## src/rtl/cut_auto_ctl.sv

```systemverilog
// Automatic cut (truncation) selector: tracks per-frame minimum redundant-sign count of I/Q
// and picks the downstream cut. Define CUT_HYST_EN to add gain-increase hysteresis.
module cut_auto_ctl #(
    parameter int LEN = 32
) (
    input  logic           clk,
    input  logic           rst,
    input  logic [LEN-1:0] data_i,
    input  logic [LEN-1:0] data_q,
    input  logic           in_valid,
    input  logic           frame_start,
    input  logic           manual_en,
    input  logic [2:0]     manual_cut,
    output logic [2:0]     cut_ctl,
    output logic           cut_update,
    output logic [5:0]     peak_nrs
);

    localparam logic [5:0] LEN6 = 6'(LEN);

    typedef enum logic [0:0] {S_IDLE = 1'b0, S_ACCUM = 1'b1} state_t;

    function automatic logic [5:0] nrs(input logic [LEN-1:0] x);
        logic [5:0] cnt;
        logic       run;
        cnt = 6'd0;
        run = 1'b1;
        for (int b = LEN - 1; b >= 0; b--) begin
            if (run && (x[b] == x[LEN-1])) begin
                cnt = cnt + 6'd1;
            end else begin
                run = 1'b0;
            end
        end
        return cnt;
    endfunction

    // fmin of 1 means no headroom at all, so fall back to the plain top-16 take
    function automatic logic [2:0] cand(input logic [5:0] f);
        logic [5:0] d;
        d = f - 6'd2;
        if (f >= 6'd8) begin
            return 3'd6;
        end else if (f >= 6'd2) begin
            return d[2:0];
        end else begin
            return 3'd7;
        end
    endfunction

`ifdef CUT_HYST_EN
    function automatic logic [2:0] rank(input logic [2:0] c);
        return (c == 3'd7) ? 3'd0 : (c + 3'd1);
    endfunction
`endif

    logic [5:0] w_ni, w_nq;
    logic [5:0] r_m;
    logic       r_vld, r_fs;
    state_t     r_state, w_state_nxt;
    logic [5:0] r_fmin, w_fmin_nxt;
    logic       r_ne, w_ne_nxt;
    logic [2:0] r_cut, w_cut_nxt;
    logic       r_upd, w_upd_nxt;
    logic [5:0] r_peak, w_peak_nxt;
    logic       w_close, w_apply;
    logic [2:0] w_cand, w_apply_cut;
`ifdef CUT_HYST_EN
    logic       r_pend, w_pend_nxt;
    logic [2:0] r_pcut, w_pcut_nxt;
`endif

    assign w_ni = nrs(data_i);
    assign w_nq = nrs(data_q);

    // Stage 1: per-sample minimum sign count, qualifiers delayed to match
    always_ff @(posedge clk) begin
        if (rst) begin
            r_m   <= LEN6;
            r_vld <= 1'b0;
            r_fs  <= 1'b0;
        end else begin
            r_m   <= (w_ni < w_nq) ? w_ni : w_nq;
            r_vld <= in_valid;
            r_fs  <= frame_start;
        end
    end

    // Next-state, frame accumulation and cut decision
    always_comb begin
        w_state_nxt = r_state;
        w_fmin_nxt  = r_fmin;
        w_ne_nxt    = r_ne;
        w_cut_nxt   = r_cut;
        w_upd_nxt   = 1'b0;
        w_peak_nxt  = r_peak;
        w_close     = 1'b0;
        w_apply     = 1'b0;
        w_apply_cut = r_cut;
        w_cand      = cand(r_fmin);
`ifdef CUT_HYST_EN
        w_pend_nxt  = r_pend;
        w_pcut_nxt  = r_pcut;
`endif
        case (r_state)
            S_IDLE: begin
                if (r_fs) begin
                    w_state_nxt = S_ACCUM;
                    w_fmin_nxt  = r_vld ? r_m : LEN6;
                    w_ne_nxt    = r_vld;
                end else begin
                    w_state_nxt = S_IDLE;
                end
            end
            S_ACCUM: begin
                if (r_fs) begin
                    w_close    = 1'b1;
                    w_fmin_nxt = r_vld ? r_m : LEN6;
                    w_ne_nxt   = r_vld;
                end else if (r_vld) begin
                    w_fmin_nxt = (r_m < r_fmin) ? r_m : r_fmin;
                    w_ne_nxt   = 1'b1;
                end else begin
                    w_fmin_nxt = r_fmin;
                end
            end
            default: begin
                w_state_nxt = S_IDLE;
            end
        endcase

        if (w_close && r_ne) begin
            w_peak_nxt = r_fmin;
`ifdef CUT_HYST_EN
            if (rank(w_cand) > rank(r_cut)) begin
                if (r_pend) begin
                    w_apply     = 1'b1;
                    w_apply_cut = (rank(w_cand) < rank(r_pcut)) ? w_cand : r_pcut;
                    w_pend_nxt  = 1'b0;
                end else begin
                    w_pend_nxt = 1'b1;
                    w_pcut_nxt = w_cand;
                end
            end else begin
                w_apply     = 1'b1;
                w_apply_cut = w_cand;
                w_pend_nxt  = 1'b0;
            end
`else
            w_apply     = 1'b1;
            w_apply_cut = w_cand;
`endif
        end else if (w_close) begin
`ifdef CUT_HYST_EN
            w_pend_nxt = 1'b0;
`endif
        end else begin
            w_peak_nxt = r_peak;
        end

        if (manual_en) begin
            w_cut_nxt = manual_cut;
        end else if (w_apply) begin
            w_cut_nxt = w_apply_cut;
            w_upd_nxt = 1'b1;
        end else begin
            w_cut_nxt = r_cut;
        end
    end

    // State and output registers
    always_ff @(posedge clk) begin
        if (rst) begin
            r_state <= S_IDLE;
            r_fmin  <= LEN6;
            r_ne    <= 1'b0;
            r_cut   <= 3'd7;
            r_upd   <= 1'b0;
            r_peak  <= LEN6;
`ifdef CUT_HYST_EN
            r_pend  <= 1'b0;
            r_pcut  <= 3'd7;
`endif
        end else begin
            r_state <= w_state_nxt;
            r_fmin  <= w_fmin_nxt;
            r_ne    <= w_ne_nxt;
            r_cut   <= w_cut_nxt;
            r_upd   <= w_upd_nxt;
            r_peak  <= w_peak_nxt;
`ifdef CUT_HYST_EN
            r_pend  <= w_pend_nxt;
            r_pcut  <= w_pcut_nxt;
`endif
        end
    end

    assign cut_ctl    = r_cut;
    assign cut_update = r_upd;
    assign peak_nrs   = r_peak;

endmodule
```

## config.mk

```make
export PLATFORM = asap7
export DESIGN_NAME = cut_auto_ctl
export DESIGN_NICKNAME = d
export VERILOG_FILES = /design/src/rtl/cut_auto_ctl.sv
export SDC_FILE = /design/constraint.sdc
export NUM_CORES = 1
export LEC_CHECK = 0
export BUFFER_PORTS_ARGS = -buffer_cell BUFx2_ASAP7_75t_R
export CORE_AREA = 1 1 11.5 11.7
export CORNER = WC
export CTS_CLUSTER_DIAMETER = 10
export DETAILED_ROUTE_END_ITERATION = 12
export DIE_AREA = 0 0 12.5 12.7
export GPL_ROUTABILITY_DRIVEN = 0
export HOLD_SLACK_MARGIN = 2.0
export PLACE_DENSITY_LB_ADDON = 0.2
export REMOVE_ABC_BUFFERS = 1
export SYNTH_ARGS = -nofsm -noshare
export SYNTH_HDL_FRONTEND = slang
export SYNTH_SLANG_ARGS = --single-unit
```

## constraint.sdc

```tcl
# times in ps, capacitances in fF
create_clock -name clk -period 810 [get_ports clk]
set_input_delay 0 -clock clk [delete_from_list [all_inputs] [get_ports clk]]
set_output_delay 0 -clock clk [all_outputs]
set_load 5 [all_outputs]
```

== Yosys cells after proc, flatten, opt, wreduce, memory -nomap -nowiden ==
Cells that the tools add are included.

* Add/subtract/negate cells: 61
* Multipliers: 0
* Div/mod/pow operators: 0
* $lt $le $gt $ge: 4
* Equal/unequal tests: 65
* Shift-type cells: 0
* Multiplexer cells: 143
* Bitwise operators: 1
* Reductions and logical operators: 67

{| class="wikitable"
|+ Operators with widths
! operator !! number
|-
| two-way mux 6 bit || 66
|-
| adder 6 x 1 -> 6 bit, second input constant || 59
|-
| two-way mux 1 bit || 68
|-
| equality test 1 bit || 62
|-
| logical AND 1 bit || 61
|-
| two-way mux 3 bit || 5
|-
| less-than comparator 6 bit || 2
|-
| case mux 6 bit (2 select lines) || 1
|-
| >= comparator 6 x 2 -> 1 bit, second input constant || 1
|-
| >= comparator 6 x 4 -> 1 bit, second input constant || 1
|-
| two-way mux 2 bit || 2
|-
| AND reduction 2 bit || 2
|-
| nonzero test 2 bit || 2
|-
| adder 2 x 1 -> 3 bit, second input constant || 1
|-
| inequality test 3 x 2 -> 1 bit, second input constant || 1
|-
| inequality test 3 bit, second input constant || 1
|-
| AND reduction 3 bit || 1
|-
| subtractor 3 x 2 -> 3 bit, second input constant || 1
|-
| inequality test 2 bit, second input constant || 1
|-
| case mux 1 bit (2 select lines) || 1
|-
| OR reduction 2 bit || 1
|-
| inverter 1 bit || 1
|}

* Register bits after elaboration: 26
* Bits in latches: 0
* Memory bits (writable): 0
* Memory bits (read-only): 0
* Bits of input ports: 72
* Output and inout bits: 10
* Word-level logic and storage cells: 350
* Memories kept: 0

== Longest topological paths before layout ==
* Word-level depth: 64
* Mapped depth: 15
* Mapped depth without buffers: 10

== Least setup slack after synthesis ==
Ideal clock, no wire load.

* Path kind: input port to flip-flop
* From: in data_q[31]
* To: reg r_m[0]
* Setup time: 26.8 ps
* Data arrival time: 599.4 ps
* Required time: 783.2 ps
* Setup slack: 183.8 ps
* Stages: 15
* Buffers on the path: 5
* Path through: BUFx6f > BUFx12f > OR5x1 > OAI21x1 > AND4x2 > BUFx6f > NAND2x1 > AO221x1 > AND3x2 > OR5x1 > OA211x2 > BUFx6f > NAND3x1 > OA211x2 > BUFx6f

* Word-level cells in the longest chain between the ends: 64
* Elaborated cells on any way between the ends: 154
* Those cells by class: add/sub: 30; order compare: 1; eq/ne: 31; mux: 62; reduce/logical: 30

{| class="wikitable"
|+ RTL lines
! item !! line !! source
|-
| start, declared || 9 || <nowiki>input logic [LEN-1:0] data_q,</nowiki>
|-
| equality test 1 bit || 29 || <nowiki>if (run && (x[b] == x[LEN-1])) begin</nowiki>
|-
| two-way mux 2 bit or two-way mux 1 bit (tied branches) || 29 ||
|-
| adder 6 x 1 -> 6 bit or logical AND 1 bit (tied branches) || 30, 29 ||
|-
| two-way mux 6 bit or two-way mux 1 bit (tied branches) || 29 ||
|-
| adder 6 x 1 -> 6 bit or logical AND 1 bit (tied branches) || 30, 29 ||
|-
| two-way mux 6 bit or two-way mux 1 bit (tied branches) || 29 ||
|-
| adder 6 x 1 -> 6 bit or logical AND 1 bit (tied branches) || 30, 29 ||
|-
| two-way mux 6 bit or two-way mux 1 bit (tied branches) || 29 ||
|-
| [48 not listed] || n/a ||
|-
| adder 6 x 1 -> 6 bit or logical AND 1 bit (tied branches) || 30, 29 ||
|-
| two-way mux 6 bit or two-way mux 1 bit (tied branches) || 29 ||
|-
| adder 6 x 1 -> 6 bit or logical AND 1 bit (tied branches) || 30, 29 ||
|-
| two-way mux 6 bit or two-way mux 1 bit (tied branches) || 29 ||
|-
| adder 6 x 1 -> 6 bit or logical AND 1 bit (tied branches) || 30, 29 ||
|-
| two-way mux 6 bit (*) || 29 ||
|-
| less-than comparator 6 bit || 83 || <nowiki>r_m <= (w_ni < w_nq) ? w_ni : w_nq;</nowiki>
|-
| two-way mux 6 bit (*) || 83 ||
|-
| end signal, assigned || 83 ||
|-
| end, declared || 58 || <nowiki>logic [5:0] r_m;</nowiki>
|}

Mark *: on every way between the ends. The rest lies on a longest branch, timed or not.
A chain may end at the register's enable or synchronous reset.

== Worst setup path in the final report ==
Same ends and word-level chain as after synthesis.

==> metrics.txt <==
Ys Warns=1; Worst-Margin Slew=162 ps; max_slew headroom=49.2%; Async S/R FF share, synth=0%; DIE WIDTH=12.5 um; Final Hold Viols=0; Seq/Total Area, Yosys=15.8%; CP max stage delay=117 ps; Pleak=632 nW; worst-path fanout max=16; Starting DRT DRC Count=92; Distinct cells, synth=40; area of the core=110 um^2; simple-gate share of the synthesized area=39.9%; WP buf/inv=2; Data arrival, critical path=733 ps; Critical Path Slowest Stage Cell=AND4x1; Post-synth top flop=DFFHQNx1; largest family of logic cells by synthesized area=simple AND/OR/NAND/NOR gates; crit-path most repeated cell=OA211x2; pins over their slew limit=0; Final nets=595; # resized after CTS=0; Via density=6.97; remaining global-route overflow=0; Ports=82; Port Buf Inserts=81; detailed-routing iteration count for the pre-antenna-repair pass=3; DIE HEIGHT=12.7 um; root buf cell=BUFx2; Hold Path Sink=cut_ctl[1]; most frequent cells in the layout=BUFx2, INVx1, NOR2x1, AO21x1, NAND2x1; average wire per standard cell=1.61 um; largest net degree at the start of global routing=21; compound-gate portion of the synthesized area=31.7%; worst hold path class=primary input to flop; total global-route track usage=7.31%; Max-cap violations=0; Clock transition at path regs=65 ps; Area Overhead vs Synth=16.5%; Post-Syn Instances=437; fillers=624; Max Fclk=1.48 GHz; clock tree sinks=26; Routed Antenna Nets=0; setup bufs post-CTS=0; worst r2r dst=r_fmin[4]; global-route wire length before repair=1.61 mm; Critical Path Sink Type=flop; Tcrit/Tclk final=83.5%; n_diodes=0; worst r2r src=r_fmin[1]; Hold Path Cell Cnt=4; Hold Crit Start=manual_en; Avg Cell Area, Syn=0.110 um^2; die footprint=159 um^2; Critical Path RT=867 ps; final WL=964 um; DP HPWL=812 um; RSZ-0062 raised after global routing=no; clock latency on the worst-skew pair=78 ps; fin util=50.9%; Netlist Area Pre-Place=48.0 um^2; routed via count=4182; CP Class=primary input to flop; Site Rows=39; H-tree level count=1; CTS tree=built; number of synthesized register bits=26; run status=completed; cell family with most CP delay=simple AND/OR/NAND/NOR gates; Clock Path Buffers=2; power per cell area=1410 nW/um^2; R2R depth=10; share of cells above drive strength 1=37.0%; Hold-fix buffers, CTS=17; CP Launch Type=primary input; adder-cell share of the synthesized area=0.547%; Max Clock Skew=9.59 ps; most common cell after layout, fill and taps aside=BUFx2; final setup vio count=0; reg-to-reg slack, setup=296 ps; post-layout min period=677 ps; cts bufs inserted=3; worst-path cell chain=BUFx2, BUFx6f, AND5x1, AO21x1, AND4x2, AND4x1, AO221x1, AOI21x1, OR5x1, OA211x2, NAND3x1, OA211x2; DRC viols=0; vias in the first global route=3976; IR drop worst, VDD=0.00100 V; XOR/XNOR share of the synthesized area=3.04%; setup_tns=0 ps; Initial Utilization=43.7%
logic make-up after synthesis:
kind of cell / after synthesis
DFF: 26
AOI/OAI and AO/OA: 134
xor gates and xnor gates: 9
adders and majority gates: 2
buffers and inverters: 69
and+or+nand+nor: 197
worst min-delay path, delay by kind of cell:
| kind | cells | cell delay, ps |
|---|---|---|
| AO/OA/AOI/OAI | 2 | 61 |
| buffers and inverters | 2 | 54 |
sequential cells by signal (all words and copies together), names as in the netlist:
register / cells
cut_update: 1
r_fmin: 6
r_vld: 1
r_m: 6
r_state: 1
cut_ctl: 3
peak_nrs: 6
r_fs: 1
r_ne: 1
cell type report:
type                       instances  area [um^2]  area share [%]
clock buffer                       3        0.219           0.391
clock inverter                     1       0.0729           0.130
inverter                          46         2.01            3.60
multi-input combinational        342         36.1            64.5
sequential                        26         7.58            13.6
tap                               78         2.27            4.07
timing repair buffer             104         7.65            13.7
synth_stat cells, drive strengths merged (5+ instances only):
master  number  share of area (%)
AND2        17                3.1
AND3        25                4.6
AND4         9                2.0
AO21        34                6.2
AO221        6                1.8
AO32         8                1.9
AOI21       13                3.2
BUF         23                4.8
DFFHQN      26                 16
INV         46                4.2
NAND2       33                6.0
NAND3        8                2.7
NOR2        37                6.9
NOR3        11                3.7
OA21        25                5.3
OA211       13                3.2
OAI21       18                4.4
OR2         11                2.0
OR3         32                5.8
OR4          8                1.7
XNOR2        5                1.7
metal layers:
metal	vias up	wire (um)	global-route usage, %
M1	1741	-	-
M2	2207	358	15.6
M3	179	487	15.4
M4	55	72	1.85
M5	0	46	2.55
M6	0	0	0
M7	-	0	0
metrics by stage:
stage | total power [mW] | setup slack, ps | hold slack (ps) | cells | instance area [um^2]
floorplan | 0.0539 | 171 | -8.68 | 414 | 45.7
CTS | 0.0789 | 137 | 7.07 | 600 | 55.9
detailed placement | 0.0663 | 49.8 | 36.8 | 579 | 54.4
global route | 0.0816 | 111 | 5.51 | 600 | 55.9
finish | 0.0786 | 133 | 7.82 | 600 | 55.9
global placement | 0.0659 | 57.4 | 36.6 | 579 | 54.4
how the worst max path moves through the flow:
stage	start	endpoint	slack, ps	cells after the start
2_1_floorplan	data_q[28]	r_m[0]	171	10
3_3_place_gp	data_q[31]	r_m[0]	57	12
3_5_place_dp	data_q[31]	r_m[0]	50	12
4_1_cts	data_q[31]	r_m[0]	137	12
5_1_grt	data_q[31]	r_m[0]	111	12
6_report	data_q[31]	r_m[0]	133	12
power by group:
| group | internal [mW] | leakage, nW | total (mW) | switching (mW) |
|---|---|---|---|---|
| combinational | 0.0163 | 557 | 0.0342 | 0.0173 |
| sequential | 0.0309 | 72.0 | 0.0319 | 0.000905 |
| clock | 0.00346 | 3.89 | 0.0125 | 0.00904 |
| total | 0.0507 | 632 | 0.0786 | 0.0273 |
Power figures use the tool's default switching activity.
